This design was run with modified .lib files in place of the original ASAP7 PDK's. Gate delays, capacitances and power were changed (see the excerpt below), so these are not the results of the original ASAP7. The PDK's .lef, .gds and wire RC files are unchanged.

$ cat src/rtl/aes_addroundkey_keysched_if.sv
// Handshake bundle for the AES AddRoundKey / key-schedule stage.
// Carries key load, upstream state and registered round output.
interface aes_addroundkey_keysched_if;
  logic         key_load;
  logic [127:0] key_in;
  logic         in_valid;
  logic         in_ready;
  logic [127:0] state_in;
  logic         out_valid;
  logic         out_ready;
  logic [127:0] state_out;
  logic [3:0]   out_round;
  logic         out_last;

  modport master (
    output key_load,
    output key_in,
    output in_valid,
    input  in_ready,
    output state_in,
    input  out_valid,
    output out_ready,
    input  state_out,
    input  out_round,
    input  out_last
  );

  modport slave (
    input  key_load,
    input  key_in,
    input  in_valid,
    output in_ready,
    input  state_in,
    output out_valid,
    input  out_ready,
    output state_out,
    output out_round,
    output out_last
  );
endinterface

$ cat src/rtl/aes_addroundkey_keysched.sv
// AES-128 AddRoundKey stage with on-the-fly key expansion.
// One round key is consumed and the next derived per accepted state.
module aes_addroundkey_keysched #(
  parameter logic [127:0] RESET_KEY = 128'h0
) (
  input  logic                          clk,
  input  logic                          rst,
  aes_addroundkey_keysched_if.slave     bus
);

  function automatic logic [7:0] xtime(input logic [7:0] a);
    return {a[6:0], 1'b0} ^ (a[7] ? 8'h1b : 8'h00);
  endfunction

  function automatic logic [7:0] gf_mul(
    input logic [7:0] a,
    input logic [7:0] b
  );
    logic [7:0] p;
    logic [7:0] x;
    p = 8'h00;
    x = a;
    for (int i = 0; i < 8; i++) begin
      if (b[i]) p = p ^ x;
      x = xtime(x);
    end
    return p;
  endfunction

  // a^254 is the multiplicative inverse, and maps 0 to 0
  function automatic logic [7:0] gf_inv(input logic [7:0] a);
    logic [7:0] r;
    logic [7:0] s;
    r = 8'h01;
    s = a;
    for (int i = 1; i < 8; i++) begin
      s = gf_mul(s, s);
      r = gf_mul(r, s);
    end
    return r;
  endfunction

  function automatic logic [7:0] sbox(input logic [7:0] a);
    logic [7:0] b;
    b = gf_inv(a);
    return b
      ^ {b[6:0], b[7]}
      ^ {b[5:0], b[7:6]}
      ^ {b[4:0], b[7:5]}
      ^ {b[3:0], b[7:4]}
      ^ 8'h63;
  endfunction

  function automatic logic [7:0] rcon(input logic [3:0] r);
    logic [7:0] c;
    case (r)
      4'd1:    c = 8'h01;
      4'd2:    c = 8'h02;
      4'd3:    c = 8'h04;
      4'd4:    c = 8'h08;
      4'd5:    c = 8'h10;
      4'd6:    c = 8'h20;
      4'd7:    c = 8'h40;
      4'd8:    c = 8'h80;
      4'd9:    c = 8'h1b;
      4'd10:   c = 8'h36;
      default: c = 8'h00;
    endcase
    return c;
  endfunction

  logic [127:0] cipher_key_q, cipher_key_d;
  logic [127:0] round_key_q, round_key_d;
  logic [3:0]   round_q, round_d;
  logic         key_valid_q, key_valid_d;
  logic [127:0] state_out_q, state_out_d;
  logic [3:0]   out_round_q, out_round_d;
  logic         out_last_q, out_last_d;
  logic         out_valid_q, out_valid_d;

  logic         in_ready;
  logic         accept;
  logic         last_round;
  logic [31:0]  w0, w1, w2, w3;
  logic [31:0]  rot, sub, t;
  logic [31:0]  n0, n1, n2, n3;
  logic [127:0] next_key;

  assign in_ready = key_valid_q
                  & (~out_valid_q | bus.out_ready)
                  & ~bus.key_load;
  assign accept     = bus.in_valid & in_ready;
  assign last_round = (round_q == 4'd10);

  always_comb begin
    w0  = round_key_q[127:96];
    w1  = round_key_q[95:64];
    w2  = round_key_q[63:32];
    w3  = round_key_q[31:0];
    rot = {w3[23:0], w3[31:24]};
    sub = {sbox(rot[31:24]), sbox(rot[23:16]),
           sbox(rot[15:8]),  sbox(rot[7:0])};
    t   = sub ^ {rcon(round_q + 4'd1), 24'h0};
    n0  = w0 ^ t;
    n1  = w1 ^ n0;
    n2  = w2 ^ n1;
    n3  = w3 ^ n2;
    next_key = {n0, n1, n2, n3};
  end

  always_comb begin
    cipher_key_d = cipher_key_q;
    round_key_d  = round_key_q;
    round_d      = round_q;
    key_valid_d  = key_valid_q;
    state_out_d  = state_out_q;
    out_round_d  = out_round_q;
    out_last_d   = out_last_q;
    out_valid_d  = out_valid_q;
    // A fresh key aborts whatever block was in flight
    if (bus.key_load) begin
      cipher_key_d = bus.key_in;
      round_key_d  = bus.key_in;
      round_d      = 4'd0;
      key_valid_d  = 1'b1;
      out_valid_d  = 1'b0;
    end else if (accept) begin
      state_out_d = bus.state_in ^ round_key_q;
      out_round_d = round_q;
      out_last_d  = last_round;
      out_valid_d = 1'b1;
      if (last_round) begin
        round_key_d = cipher_key_q;
        round_d     = 4'd0;
      end else begin
        round_key_d = next_key;
        round_d     = round_q + 4'd1;
      end
    end else if (bus.out_ready) begin
      out_valid_d = 1'b0;
    end
  end

  always_ff @(posedge clk) begin
    if (rst) begin
      cipher_key_q <= RESET_KEY;
      round_key_q  <= RESET_KEY;
      round_q      <= 4'd0;
      key_valid_q  <= 1'b0;
      state_out_q  <= 128'h0;
      out_round_q  <= 4'd0;
      out_last_q   <= 1'b0;
      out_valid_q  <= 1'b0;
    end else begin
      cipher_key_q <= cipher_key_d;
      round_key_q  <= round_key_d;
      round_q      <= round_d;
      key_valid_q  <= key_valid_d;
      state_out_q  <= state_out_d;
      out_round_q  <= out_round_d;
      out_last_q   <= out_last_d;
      out_valid_q  <= out_valid_d;
    end
  end

  assign bus.in_ready  = in_ready;
  assign bus.out_valid = out_valid_q;
  assign bus.state_out = state_out_q;
  assign bus.out_round = out_round_q;
  assign bus.out_last  = out_last_q;

endmodule

$ cat src/flat_wrapper.sv
// flat-port wrapper written by rule: the top's interface ports become plain ports
module aes_addroundkey_keysched_flat 
#(
  parameter logic [127:0] RESET_KEY = 128'h0
)
  (clk, rst, bus_key_load, bus_key_in, bus_in_valid, bus_in_ready, bus_state_in, bus_out_valid, bus_out_ready, bus_state_out, bus_out_round, bus_out_last);
  aes_addroundkey_keysched_if bus_i ();
  input  logic clk;
  input  logic rst;
  input wire logic [$bits(bus_i.key_load)-1:0] bus_key_load;
  input wire logic [$bits(bus_i.key_in)-1:0] bus_key_in;
  input wire logic [$bits(bus_i.in_valid)-1:0] bus_in_valid;
  output wire logic [$bits(bus_i.in_ready)-1:0] bus_in_ready;
  input wire logic [$bits(bus_i.state_in)-1:0] bus_state_in;
  output wire logic [$bits(bus_i.out_valid)-1:0] bus_out_valid;
  input wire logic [$bits(bus_i.out_ready)-1:0] bus_out_ready;
  output wire logic [$bits(bus_i.state_out)-1:0] bus_state_out;
  output wire logic [$bits(bus_i.out_round)-1:0] bus_out_round;
  output wire logic [$bits(bus_i.out_last)-1:0] bus_out_last;
  assign bus_i.key_load = bus_key_load;
  assign bus_i.key_in = bus_key_in;
  assign bus_i.in_valid = bus_in_valid;
  assign bus_in_ready = bus_i.in_ready;
  assign bus_i.state_in = bus_state_in;
  assign bus_out_valid = bus_i.out_valid;
  assign bus_i.out_ready = bus_out_ready;
  assign bus_state_out = bus_i.state_out;
  assign bus_out_round = bus_i.out_round;
  assign bus_out_last = bus_i.out_last;
  aes_addroundkey_keysched #(.RESET_KEY(RESET_KEY)) u_core (.clk(clk), .rst(rst), .bus(bus_i));
endmodule
$ cat config.mk
export PLATFORM = asap7
export DESIGN_NAME = aes_addroundkey_keysched_flat
export DESIGN_NICKNAME = d
export VERILOG_FILES = /design/src/rtl/aes_addroundkey_keysched_if.sv /design/src/rtl/aes_addroundkey_keysched.sv /design/src/flat_wrapper.sv
export SDC_FILE = /design/constraint.sdc
export NUM_CORES = 2
export LEC_CHECK = 0
export BUFFER_PORTS_ARGS = -buffer_cell BUFx3_ASAP7_75t_R
export CAP_MARGIN = 15
export CORE_MARGIN = 3
export CORE_UTILIZATION = 50
export CORNER = TC
export DETAILED_ROUTE_END_ITERATION = 8
export HOLD_SLACK_MARGIN = 2.0
export PLACE_DENSITY = 0.74
export SLEW_MARGIN = 20
export SYNTH_ARGS = -nofsm -noshare
export SYNTH_HDL_FRONTEND = slang
export SYNTH_SLANG_ARGS = --single-unit
export TC_NLDM_LIB_FILES = /design/modified/asap7sc7p5t_AO_RVT_TT_nldm_211120.lib /design/modified/asap7sc7p5t_INVBUF_RVT_TT_nldm_220122.lib /design/modified/asap7sc7p5t_OA_RVT_TT_nldm_211120.lib /design/modified/asap7sc7p5t_SIMPLE_RVT_TT_nldm_211120.lib /design/modified/asap7sc7p5t_SEQ_RVT_TT_nldm_220123.lib
$ cat constraint.sdc
# times in ps, capacitances in fF
create_clock -name clk -period 2370 [get_ports clk]
set_input_delay 118.5 -clock clk [delete_from_list [all_inputs] [get_ports clk]]
set_output_delay 118.5 -clock clk [all_outputs]
set_load 2 [all_outputs]
$ cat asap7_excerpts/config.mk
# From asap7/config.mk (excerpt)
# A value set with ?= is a default, which the design's own settings replace.
export DONT_USE_CELLS          = *x1p*_ASAP7* *xp*_ASAP7*
export DONT_USE_CELLS          += SDF* ICG*
export MIN_ROUTING_LAYER       ?= M2
export MIN_CLK_ROUTING_LAYER   ?= M4
export MAX_ROUTING_LAYER       ?= M7
$ cat asap7_excerpts/tech.lef
# From asap7/lef/asap7_tech_1x_201209.lef (excerpt)
LAYER M2
  TYPE ROUTING ;
  DIRECTION HORIZONTAL ;
  WIDTH 0.018 ;
  PITCH 0.045 0.036 ;
END M2
LAYER M3
  TYPE ROUTING ;
  DIRECTION VERTICAL ;
  PITCH 0.036 ;
  WIDTH 0.018 ;
END M3
LAYER M4
  TYPE ROUTING ;
  DIRECTION HORIZONTAL ;
  PITCH 0.048 ;
  WIDTH 0.024 ;
END M4
LAYER M5
  TYPE ROUTING ;
  DIRECTION VERTICAL ;
  PITCH 0.048 ;
  WIDTH 0.024 ;
END M5
LAYER M6
  TYPE ROUTING ;
  DIRECTION HORIZONTAL ;
  PITCH 0.064 ;
  WIDTH 0.032 ;
END M6
LAYER M7
  TYPE ROUTING ;
  DIRECTION VERTICAL ;
  PITCH 0.064 ;
  WIDTH 0.032 ;
  TYPE ROUTING ;
  DIRECTION VERTICAL ;
END M7
# From asap7/lef/asap7sc7p5t_28_R_1x_220121a.lef (excerpt)
SITE asap7sc7p5t
  CLASS CORE ;
  SIZE 0.054 BY 0.270 ;
END asap7sc7p5t
$ cat asap7_excerpts/setRC.tcl
# From asap7/setRC.tcl (excerpt)
# Resistance in kohm and capacitance in fF, per um of wire. Final timing uses extracted values instead.
set_layer_rc -layer M2 -resistance 4.62311E-02 -capacitance 1.84542E-01
set_layer_rc -layer M3 -resistance 3.63251E-02 -capacitance 1.53955E-01
set_layer_rc -layer M4 -resistance 2.03083E-02 -capacitance 1.89434E-01
set_layer_rc -layer M5 -resistance 1.93005E-02 -capacitance 1.71593E-01
set_layer_rc -layer M6 -resistance 1.18619E-02 -capacitance 1.76146E-01
set_layer_rc -layer M7 -resistance 1.25311E-02 -capacitance 1.47030E-01
set_wire_rc -signal -resistance 3.23151E-02 -capacitance 1.73323E-01
set_wire_rc -clock -resistance 5.13971E-02 -capacitance 1.44549E-01
$ cat asap7_excerpts/modified/cells.lib
/* modified .lib (not the original values) */
/* Excerpt of the modified library that the flow read. Cells: for some kinds of gate, the type with
   the most total area after synthesis. Some cells of the worst setup path after synthesis are
   included. Delay tables are given for some arcs of that path, cut to the rows and columns near its
   slews and loads. Where several tables fit an arc's edges, the slowest sets its delay; tables that
   set no delay on this path are left out. The other tables are samples, cut to their first index
   points. All files have the units and conditions of the first. Everything else is left out. */
/* /design/modified/asap7sc7p5t_AO_RVT_TT_nldm_211120.lib (modified) */
library (asap7sc7p5t_AO_RVT_TT_nldm_211120) {
  delay_model : table_lookup;
  capacitive_load_unit (1,ff);
  leakage_power_unit : "1pW";
  time_unit : "1ps";
  voltage_unit : "1V";
  nom_voltage : 0.7;
  lu_table_template (delay_template_7x7_x1) {
    variable_1 : input_net_transition;
    variable_2 : total_output_net_capacitance;
  }
  cell (AO21x1_ASAP7_75t_R) {
    area : 0.08748;
    leakage_power () {
      value : 110.413;
    }
    pin (Y) {
      direction : output;
      function : "(A1 * A2) + (B)";
      timing () {
        related_pin : "A1";
        timing_sense : positive_unate;
        timing_type : combinational;
        cell_fall (delay_template_7x7_x1) {
          index_1 ("20, 40");
          index_2 ("0.72, 1.44");
          values ( \
            "22.2288, 24.9861", \
            "27.2268, 30.078" \
          );
        }
      }
    }
    pin (A1) {
      direction : input;
      capacitance : 0.711712;
      rise_capacitance : 0.711712;
      fall_capacitance : 0.700773;
    }
    pin (A2) {
      direction : input;
      capacitance : 0.729626;
      rise_capacitance : 0.729626;
      fall_capacitance : 0.729101;
    }
    pin (B) {
      direction : input;
      capacitance : 0.730543;
      rise_capacitance : 0.722573;
      fall_capacitance : 0.730543;
    }
  }
}
/* /design/modified/asap7sc7p5t_INVBUF_RVT_TT_nldm_220122.lib (modified) */
library (asap7sc7p5t_INVBUF_RVT_TT_nldm_211120) {
  lu_table_template (delay_template_7x7_x1) {
    variable_1 : input_net_transition;
    variable_2 : total_output_net_capacitance;
  }
  cell (BUFx2_ASAP7_75t_R) {
    area : 0.0729;
    leakage_power () {
      value : 92.7697;
    }
    pin (Y) {
      direction : output;
      function : "A";
      timing () {
        related_pin : "A";
        timing_sense : positive_unate;
        timing_type : combinational;
        cell_fall (delay_template_7x7_x1) {
          index_1 ("10, 20");
          index_2 ("5.76, 11.52, 23.04");
          values ( \
            "20.5114, 27.4801, 41.0661", \
            "23.0512, 30.0933, 43.6726" \
          );
        }
      }
    }
    pin (A) {
      direction : input;
      capacitance : 0.635792;
      rise_capacitance : 0.635792;
      fall_capacitance : 0.635734;
    }
  }
  cell (INVx1_ASAP7_75t_R) {
    area : 0.04374;
    leakage_power () {
      value : 37.3459;
    }
    pin (Y) {
      direction : output;
      function : "!A";
      timing () {
        related_pin : "A";
        timing_sense : negative_unate;
        timing_type : combinational;
        cell_rise (delay_template_7x7_x1) {
          index_1 ("5, 10, 20");
          index_2 ("0.72, 1.44");
          values ( \
            "3.93708, 5.60951", \
            "4.95864, 6.62106", \
            "6.60812, 8.7031" \
          );
        }
      }
    }
    pin (A) {
      direction : input;
      capacitance : 0.843102;
      rise_capacitance : 0.843102;
      fall_capacitance : 0.84272;
    }
  }
}
/* /design/modified/asap7sc7p5t_OA_RVT_TT_nldm_211120.lib (modified) */
library (asap7sc7p5t_OA_RVT_TT_nldm_211120) {
  lu_table_template (delay_template_7x7_x1) {
    variable_1 : input_net_transition;
    variable_2 : total_output_net_capacitance;
  }
  cell (OA211x2_ASAP7_75t_R) {
    area : 0.11664;
    leakage_power () {
      value : 77.6385;
    }
    pin (Y) {
      direction : output;
      function : "(A1 * B * C) + (A2 * B * C)";
      timing () {
        related_pin : "A1";
        timing_sense : positive_unate;
        timing_type : combinational;
        cell_rise (delay_template_7x7_x1) {
          index_1 ("5, 10, 20");
          index_2 ("1.44, 2.88, 5.76");
          values ( \
            "18.7554, 21.7403, 26.7237", \
            "19.76, 22.7485, 27.7261", \
            "21.9666, 24.9443, 29.9072" \
          );
        }
      }
    }
    pin (A1) {
      direction : input;
      capacitance : 0.536901;
      rise_capacitance : 0.531435;
      fall_capacitance : 0.536901;
    }
    pin (A2) {
      direction : input;
      capacitance : 0.568599;
      rise_capacitance : 0.568316;
      fall_capacitance : 0.568599;
    }
    pin (B) {
      direction : input;
      capacitance : 0.433193;
      rise_capacitance : 0.433193;
      fall_capacitance : 0.426304;
    }
    pin (C) {
      direction : input;
      capacitance : 0.444899;
      rise_capacitance : 0.444899;
      fall_capacitance : 0.435442;
    }
  }
}
/* /design/modified/asap7sc7p5t_SIMPLE_RVT_TT_nldm_211120.lib (modified) */
library (asap7sc7p5t_SIMPLE_RVT_TT_nldm_211120) {
  lu_table_template (delay_template_7x7_x1) {
    variable_1 : input_net_transition;
    variable_2 : total_output_net_capacitance;
  }
  power_lut_template (power_template_7x7_x1) {
    variable_1 : input_transition_time;
    variable_2 : total_output_net_capacitance;
  }
  cell (AND2x2_ASAP7_75t_R) {
    area : 0.08748;
    leakage_power () {
      value : 98.8588;
    }
    pin (Y) {
      direction : output;
      function : "(A * B)";
      internal_power () {
        related_pin : "B";
        rise_power (power_template_7x7_x1) {
          index_1 ("5, 10, 20");
          index_2 ("1.44, 2.88, 5.76");
          values ( \
            "0.204863, 0.214138, 0.223635", \
            "0.200907, 0.210079, 0.219794", \
            "0.193779, 0.199102, 0.207574" \
          );
        }
      }
    }
    pin (A) {
      direction : input;
      capacitance : 0.570325;
      rise_capacitance : 0.570325;
      fall_capacitance : 0.554722;
    }
    pin (B) {
      direction : input;
      capacitance : 0.62106;
      rise_capacitance : 0.620709;
      fall_capacitance : 0.62106;
    }
  }
  cell (AND4x1_ASAP7_75t_R) {
    area : 0.10206;
    pin (Y) {
      direction : output;
      function : "(A * B * C * D)";
      timing () {
        related_pin : "A";
        timing_sense : positive_unate;
        timing_type : combinational;
        cell_fall (delay_template_7x7_x1) {
          index_1 ("10, 20");
          index_2 ("0.72, 1.44, 2.88");
          values ( \
            "9.0532, 10.5789, 13.3597", \
            "10.9704, 12.4969, 15.2841" \
          );
        }
      }
    }
    pin (A) {
      direction : input;
      capacitance : 0.701652;
      rise_capacitance : 0.700286;
      fall_capacitance : 0.701652;
    }
    pin (B) {
      direction : input;
      capacitance : 0.651975;
      rise_capacitance : 0.651975;
      fall_capacitance : 0.638579;
    }
    pin (C) {
      direction : input;
      capacitance : 0.648179;
      rise_capacitance : 0.648179;
      fall_capacitance : 0.632586;
    }
    pin (D) {
      direction : input;
      capacitance : 0.669979;
      rise_capacitance : 0.669979;
      fall_capacitance : 0.654666;
    }
  }
  cell (MAJx2_ASAP7_75t_R) {
    area : 0.13122;
    leakage_power () {
      value : 90.4549;
    }
    pin (Y) {
      direction : output;
      function : "(A * B) + (A * C) + (B * C)";
      timing () {
        related_pin : "A";
        timing_sense : positive_unate;
        timing_type : combinational;
        cell_rise (delay_template_7x7_x1) {
          index_1 ("5, 10, 20");
          index_2 ("1.44, 2.88, 5.76");
          values ( \
            "19.4078, 22.8516, 28.699", \
            "20.7289, 24.1659, 30.013", \
            "23.6259, 27.0494, 32.8958" \
          );
        }
      }
    }
    pin (A) {
      direction : input;
      capacitance : 0.788856;
      rise_capacitance : 0.788375;
      fall_capacitance : 0.788856;
    }
    pin (B) {
      direction : input;
      capacitance : 1.48858;
      rise_capacitance : 1.47678;
      fall_capacitance : 1.48858;
    }
    pin (C) {
      direction : input;
      capacitance : 1.26589;
      rise_capacitance : 1.26589;
      fall_capacitance : 1.26479;
    }
  }
  cell (NAND2x1_ASAP7_75t_R) {
    area : 0.08748;
    leakage_power () {
      value : 82.112;
    }
    pin (Y) {
      direction : output;
      function : "(!A) + (!B)";
      timing () {
        related_pin : "A";
        timing_sense : negative_unate;
        timing_type : combinational;
        cell_rise (delay_template_7x7_x1) {
          index_1 ("5, 10, 20");
          index_2 ("0.72, 1.44");
          values ( \
            "8.50922, 10.9399", \
            "9.91585, 12.4263", \
            "12.9156, 15.3787" \
          );
        }
      }
    }
    pin (A) {
      direction : input;
      capacitance : 1.28724;
      rise_capacitance : 1.28724;
      fall_capacitance : 1.24016;
    }
    pin (B) {
      direction : input;
      capacitance : 1.28743;
      rise_capacitance : 1.2855;
      fall_capacitance : 1.28743;
    }
  }
  cell (NOR2x1_ASAP7_75t_R) {
    area : 0.08748;
    leakage_power () {
      value : 51.6996;
    }
    pin (Y) {
      direction : output;
      function : "(!A * !B)";
      timing () {
        related_pin : "A";
        timing_sense : negative_unate;
        timing_type : combinational;
        cell_rise (delay_template_7x7_x1) {
          index_1 ("5, 10, 20");
          index_2 ("0.72, 1.44, 2.88");
          values ( \
            "9.59102, 12.4904, 18.2021", \
            "11.1448, 14.0671, 19.8085", \
            "13.6119, 16.8636, 22.6358" \
          );
        }
      }
    }
    pin (A) {
      direction : input;
      capacitance : 1.29175;
      rise_capacitance : 1.24323;
      fall_capacitance : 1.29175;
    }
    pin (B) {
      direction : input;
      capacitance : 1.31216;
      rise_capacitance : 1.31216;
      fall_capacitance : 1.30898;
    }
  }
  cell (OR3x1_ASAP7_75t_R) {
    area : 0.08748;
    leakage_power () {
      value : 57.2962;
    }
    pin (Y) {
      direction : output;
      function : "(A) + (B) + (C)";
    }
    pin (A) {
      direction : input;
      capacitance : 0.768962;
      rise_capacitance : 0.768962;
      fall_capacitance : 0.766236;
    }
    pin (B) {
      direction : input;
      capacitance : 0.718981;
      rise_capacitance : 0.704266;
      fall_capacitance : 0.718981;
    }
    pin (C) {
      direction : input;
      capacitance : 0.719352;
      rise_capacitance : 0.703265;
      fall_capacitance : 0.719352;
    }
  }
  cell (OR4x1_ASAP7_75t_R) {
    area : 0.10206;
    pin (Y) {
      direction : output;
      function : "(A) + (B) + (C) + (D)";
      timing () {
        related_pin : "D";
        timing_sense : positive_unate;
        timing_type : combinational;
        cell_fall (delay_template_7x7_x1) {
          index_1 ("5, 10, 20, 40");
          index_2 ("0.72, 1.44, 2.88");
          values ( \
            "37.7742, 41.9671, 48.764", \
            "38.8151, 42.9951, 49.7909", \
            "40.7355, 44.9369, 51.7321", \
            "44.25, 48.4393, 55.2" \
          );
        }
      }
    }
    pin (A) {
      direction : input;
      capacitance : 0.775028;
      rise_capacitance : 0.775028;
      fall_capacitance : 0.770247;
    }
    pin (B) {
      direction : input;
      capacitance : 0.717411;
      rise_capacitance : 0.703396;
      fall_capacitance : 0.717411;
    }
    pin (C) {
      direction : input;
      capacitance : 0.71211;
      rise_capacitance : 0.698138;
      fall_capacitance : 0.71211;
    }
    pin (D) {
      direction : input;
      capacitance : 0.737402;
      rise_capacitance : 0.72123;
      fall_capacitance : 0.737402;
    }
  }
  cell (XNOR2x2_ASAP7_75t_R) {
    area : 0.16038;
    leakage_power () {
      value : 132.461;
    }
    pin (Y) {
      direction : output;
      function : "(A * B) + (!A * !B)";
      internal_power () {
        related_pin : "B";
        when : "!A";
        rise_power (power_template_7x7_x1) {
          index_1 ("5, 10");
          index_2 ("1.44, 2.88, 5.76");
          values ( \
            "0.621908, 0.631862, 0.641643", \
            "0.61688, 0.626421, 0.635845" \
          );
        }
      }
    }
    pin (A) {
      direction : input;
      capacitance : 0.943475;
      rise_capacitance : 0.939341;
      fall_capacitance : 0.943475;
    }
    pin (B) {
      direction : input;
      capacitance : 0.912138;
      rise_capacitance : 0.912138;
      fall_capacitance : 0.810697;
    }
  }
  cell (XOR2x2_ASAP7_75t_R) {
    area : 0.16038;
    pin (Y) {
      direction : output;
      function : "(A * !B) + (!A * B)";
      timing () {
        related_pin : "B";
        timing_sense : negative_unate;
        timing_type : combinational;
        when : "A";
        cell_rise (delay_template_7x7_x1) {
          index_1 ("10, 20");
          index_2 ("2.88, 5.76");
          values ( \
            "21.3167, 24.951", \
            "23.2565, 26.9017" \
          );
        }
      }
    }
    pin (A) {
      direction : input;
      capacitance : 0.893212;
      rise_capacitance : 0.813973;
      fall_capacitance : 0.893212;
    }
    pin (B) {
      direction : input;
      capacitance : 0.94287;
      rise_capacitance : 0.94287;
      fall_capacitance : 0.935407;
    }
  }
}
/* /design/modified/asap7sc7p5t_SEQ_RVT_TT_nldm_220123.lib (modified) */
library (asap7sc7p5t_SEQ_RVT_TT_nldm_220123) {
  lu_table_template (delay_template_7x7) {
    variable_1 : input_net_transition;
    variable_2 : total_output_net_capacitance;
  }
  power_lut_template (passive_power_template_7x1) {
    variable_1 : input_transition_time;
  }
  cell (DFFHQNx1_ASAP7_75t_R) {
    area : 0.2916;
    leakage_power () {
      value : 170.005;
    }
    pin (QN) {
      direction : output;
      function : "IQN";
      timing () {
        related_pin : "CLK";
        timing_sense : non_unate;
        timing_type : rising_edge;
        cell_rise (delay_template_7x7) {
          index_1 ("5, 10, 20");
          index_2 ("1.44, 2.88");
          values ( \
            "33.1254, 38.2047", \
            "34.2334, 39.3138", \
            "36.3196, 41.3994" \
          );
        }
      }
    }
    pin (CLK) {
      direction : input;
      capacitance : 0.669378;
      rise_capacitance : 0.668998;
      fall_capacitance : 0.669378;
      internal_power () {
        when : "(!D * !QN)";
        fall_power (passive_power_template_7x1) {
          index_1 ("5, 10");
          values ( \
            "0.619744, 0.616037" \
          );
        }
      }
    }
    pin (D) {
      direction : input;
      capacitance : 0.787939;
      rise_capacitance : 0.787939;
      fall_capacitance : 0.783545;
    }
    ff (IQN,IQNN) {
      clocked_on : "CLK";
      next_state : "!D";
    }
  }
}
(results with the modified .lib)
### Use of the excerpt's cells after synthesis

Instances and area:

| cell type | number | area of all instances (µm²) |
|---|---|---|
| XNOR2x2 | 2389 | 383.148 |
| DFFHQNx1 | 395 | 115.182 |
| AND2x2 | 956 | 83.631 |
| AO21x1 | 793 | 69.372 |
| XOR2x2 | 331 | 53.086 |
| NOR2x1 | 554 | 48.464 |
| NAND2x1 | 518 | 45.315 |
| OA211x2 | 349 | 40.707 |
| BUFx2 | 490 | 35.721 |
| OR3x1 | 364 | 31.843 |
| INVx1 | 387 | 16.927 |
| AND4x1 | 86 | 8.777 |
| OR4x1 | 72 | 7.348 |
| MAJx2 | 1 | 0.131 |
| types not in the excerpt (33) | 1530 | 180.879 |
| total | 9215 | 1120.531 |

### Slew, load and delay along the worst setup path after synthesis

No wires, ideal clock.

| launch | value |
|---|---|
| path kind | register to register |
| launch clock arrival | 0.0 ps |

Arc by arc:

| cell type | arc | edge in and out | input transition (ps) | load capacitance (fF) | cell delay (ps) | arrival at the output (ps) |
|---|---|---|---|---|---|---|
| DFFHQNx1 | CLK to QN | rise to rise | 0.0 | 2.60 | 36.1 | 36.1 |
| BUFx3 | A to Y | rise to rise | 22.3 | 7.94 | 22.0 | 58.1 |
| XNOR2x2 | B to Y | rise to fall | 19.7 | 0.72 | 20.4 | 78.4 |
| OR3x1 | C to Y | fall to fall | 5.4 | 0.70 | 28.8 | 107.2 |
| AND3x2 | A to Y | fall to fall | 12.3 | 3.03 | 12.6 | 119.8 |
| OR3x1 | B to Y | fall to fall | 8.1 | 2.06 | 35.3 | 155.1 |
| AND3x1 | B to Y | fall to fall | 21.5 | 3.11 | 16.2 | 171.4 |
| OR3x2 | C to Y | fall to fall | 13.5 | 5.66 | 48.8 | 220.2 |
| AO21x1 | A2 to Y | fall to fall | 29.8 | 2.10 | 28.4 | 248.6 |
| OR3x1 | C to Y | fall to fall | 17.3 | 2.27 | 38.7 | 287.4 |
| AO21x1 | A1 to Y | fall to fall | 22.8 | 1.19 | 24.7 | 312.1 |
| BUFx2 | A to Y | fall to fall | 11.9 | 7.01 | 22.5 | 334.6 |
| [33 not listed] | n/a | n/a | n/a | n/a | n/a | n/a |
| OR4x1 | D to Y | fall to fall | 19.4 | 0.70 | 40.5 | 1353.8 |
| AND4x1 | A to Y | fall to fall | 14.5 | 1.47 | 11.5 | 1365.4 |
| XNOR2x1 | A to Y | fall to fall | 7.6 | 1.87 | 12.4 | 1377.7 |
| XOR2x2 | B to Y | fall to rise | 10.3 | 4.23 | 23.1 | 1400.8 |
| XNOR2x1 | A to Y | rise to rise | 13.7 | 1.39 | 13.2 | 1414.0 |
| BUFx3 | A to Y | rise to rise | 11.4 | 7.75 | 19.4 | 1433.3 |
| OR4x1 | C to Y | rise to rise | 19.2 | 1.29 | 22.3 | 1455.6 |
| NAND2x1 | A to Y | rise to fall | 15.4 | 0.62 | 7.8 | 1463.4 |
| AO221x1 | C to Y | fall to fall | 8.2 | 0.62 | 27.0 | 1490.3 |
| AO221x1 | C to Y | fall to fall | 10.5 | 0.66 | 27.7 | 1518.0 |
| AO221x1 | B1 to Y | fall to fall | 10.8 | 1.24 | 28.2 | 1546.2 |
| NAND2x1 | A to Y | fall to rise | 14.3 | 0.79 | 11.4 | 1557.6 |

| at the end point | value |
|---|---|
| arrival time | 1557.6 ps |
| required time | 2356.9 ps |
| setup slack | 799.4 ps |

(results with the modified .lib)
==> metrics.csv <==
stage;metric;value;unit
hold_path;hp-class;register to register;
clock_tree;cts_root_buf;BUFx16f;
floorplan;core-area;2222;um^2
sta;maxSlewHeadroom;10.86;%
synthesis;yosys_register_bits;395;
synthesis;avgSynthCellArea;0.1216;um^2
clock_tree;cts_tree;done;
placed_design;place_congestion;0.6301;
sta;hold_viol_final;0;
worst_setup_path;crit_fanout;26;
final_layout;num-nets-final;9428;
final_layout;final_common_cell;XNOR2x2;
clock_tree;clk_latency;74;ps
floorplan;std_cell_rows;174;
routing;vias;82000;
worst_setup_path;cp-start-kind;register;
worst_setup_path;worst-path-buf-inv;2;
synthesis;syn_inst;9215;
worst_setup_path;cpMaxStageDelayCell;DFFHQNx1;
routing;wl_per_cell;3.002;um
synthesis;syn_area;1121;um^2
outcome;status;completed;
worst_setup_path;crit_path_end_kind;register;
clock_tree;htreeDepth;1;
sta;drv_slew;0;
floorplan;die_area;2845;um^2
floorplan;die_y;53.34;um
clock_tree;cts_setup_buffers;0;
sta;whs;45.13;ps
final_layout;antennaDiodeCount;0;
final_layout;area_growth;2.721;%
clock_tree;ctsResizeCount;0;
global_routing;grt_pass1_vias;72630;
worst_setup_path;slowest_delay;99;ps
clock_tree;hold_buffers;0;
clock_tree;cts.sinks;395;
sta;fin_crit_sh;77.30;%
final_layout;final_layout_size_suffix_gt1_share;55.26;%
sta;rsz0062_at_grt;no;
synthesis;synthesis.nets;9476;
routing;finalWirelength;28.88;mm
final_layout;layout_common_cells;XNOR2x2, AND2x2, AO21x1;
sta;worstMarginPinSlew;285.3;ps
routing;drt_iter0_markers;1688;
global_routing;grt_pass1_wl;41.99;mm
synthesis;synth_warnings;1;
worst_setup_path;cp_top_family;simple AND/OR/NAND/NOR gates;
routing;postRouteAntennaNets;0;
floorplan;initial_core_util;50.42;%
final_layout;post-route-util;51.79;%
clock_tree;cts_inserted_buffers;26;
clock_tree;path_clk_slew;23;ps
global_routing;grt-ovfl-total;0;
global_routing;gr-usage-all-layers;11.50;%
worst_setup_path;arrival;1889;ps
sta;fin_crit;1832;ps
sta;clock_skew;13.84;ps
synthesis;ys.flop_type;DFFHQNx1;
placed_design;dpl.hpwl;22.54;mm
worst_setup_path;cp.required;2428;ps
clock_tree;cts_buffer_depth;3;
worst_setup_path;cpMostUsedCell;OR3x1;
sta;fin_setup_tns;0;ps
floorplan;chipWidth;53.34;um
global_routing;grt_max_degree;133;
sta;fmax;0.5459;GHz
floorplan;ios;396;
routing;firstDrtPassIters;6;
placed_design;numPortBuffers;395;
routing;drcViolationCount;0;
flow_run;maxCapViolCount;0;
sta;setup-violations-final;0;
synthesis;yosysSeqAreaShare;10.28;%
worst_setup_path;path_class;register to register;
synthesis;synth_cell_types;47;
routing;viasPerCell;8.523;
synthesis;synthArstFlopShare;0;%
[flip-flops by register name, summed over array words and instances (netlist names)]
name	cells
u_core.bus.out_round	4
u_core.bus.state_out	128
u_core.bus.out_last	1
u_core.key_valid_q	1
u_core.round_q	4
u_core.cipher_key_q	128
u_core.round_key_q	128
u_core.bus.out_valid	1
[final timing paths]
check / startpoint / end / slack [ps] / depth (start not counted)
setup / recovery: u_core.round_key_q[1] / u_core.round_key_q[11] / 538 / 53
hold / removal: u_core.cipher_key_q[31] / u_core.round_key_q[31] / 45 / 2
setup reg to reg: u_core.round_key_q[1] / u_core.round_key_q[11] / 538 / 53
hold reg to reg: u_core.cipher_key_q[31] / u_core.round_key_q[31] / 45 / 2
[cells in the mapped netlist, types with 2 or more instances]
cell | instances | area, um^2
AND2x2 | 956 | 83.63
AND3x1 | 330 | 28.87
AND3x2 | 2 | 0.2041
AND4x1 | 86 | 8.777
AND5x1 | 12 | 1.400
AO211x2 | 53 | 12.36
AO21x1 | 793 | 69.37
AO21x2 | 3 | 0.3062
AO221x1 | 44 | 6.415
AO222x2 | 3 | 0.5249
AO22x1 | 50 | 6.561
AO31x2 | 6 | 1.400
AO32x1 | 26 | 3.033
AO33x2 | 2 | 0.2916
AOI211x1 | 48 | 8.398
AOI21x1 | 126 | 14.70
AOI22x1 | 34 | 4.957
BUFx2 | 490 | 35.72
BUFx3 | 13 | 1.137
BUFx6f | 2 | 0.2916
DFFHQNx1 | 395 | 115.2
INVx1 | 387 | 16.93
NAND2x1 | 518 | 45.31
NAND2x2 | 2 | 0.2916
NAND3x1 | 68 | 10.91
NOR2x1 | 554 | 48.46
NOR3x1 | 70 | 11.23
OA211x2 | 349 | 40.71
OA21x2 | 383 | 39.09
OA22x2 | 2 | 0.2916
OA31x2 | 9 | 1.968
OAI21x1 | 108 | 12.60
OAI22x1 | 8 | 1.166
OR2x2 | 99 | 8.661
OR3x1 | 364 | 31.84
OR3x2 | 5 | 0.5103
OR4x1 | 72 | 7.348
OR5x1 | 11 | 1.283
XNOR2x1 | 6 | 1.050
XNOR2x2 | 2389 | 383.1
XOR2x2 | 331 | 53.09
[logic make-up (layout without fill, tap and decap cells)]
group,Yosys count,after routing,share of synthesized area [%]
adders and majority gates,1,1,0.01171
AOI/OAI and AO/OA,2049,2049,20.04
buffers and inverters,892,862,4.826
xor gates and xnor gates,2726,2726,39.02
and+or+nand+nor,3152,3152,25.82
DFF,395,395,10.28
[through the flow]
stage | instances | area (um^2) | worst slack (ps)
after detailed placement | 9570 | 1134 | 576.9
after global routing | 9621 | 1151 | 508.6
final | 9621 | 1151 | 538.1
after floorplan | 9215 | 1121 | 799.4
after CTS | 9616 | 1149 | 561.9
after global placement | 9570 | 1134 | 592.2
[cell type report]
class	instances	area, um^2
fill	11030	1071
timing repair buffer	429	39.72
tap	436	12.71
sequential	395	115.2
clock inverter	9	2.085
multi-input combinational	7928	951.3
inverter	387	16.94
clock buffer	37	13.09
[worst reg2reg max path, delay by kind of cell, from the launching register on]
family                    cells  stage delay, ps
xor gates and xnor gates      8             195
AOI/OAI and AO/OA            15             488
DFF                           1              99
buffers and inverters         2              73
and+or+nand+nor              28             964
[routing by layer]
| metal | wire length [um] | share of wire, % | GRT usage [%] |
|---|---|---|---|
| M7 | 15 | 0.052 | 0 |
| M6 | 7 | 0.024 | 0 |
| M5 | 1193 | 4.1 | 2.749 |
| M4 | 3073 | 11 | 2.920 |
| M3 | 13950 | 48 | 23.60 |
| M2 | 10640 | 37 | 26.25 |
Power is left out: the tool's default activity adds up to more than one toggle a clock period on the data nets, which glitch-free logic cannot reach.
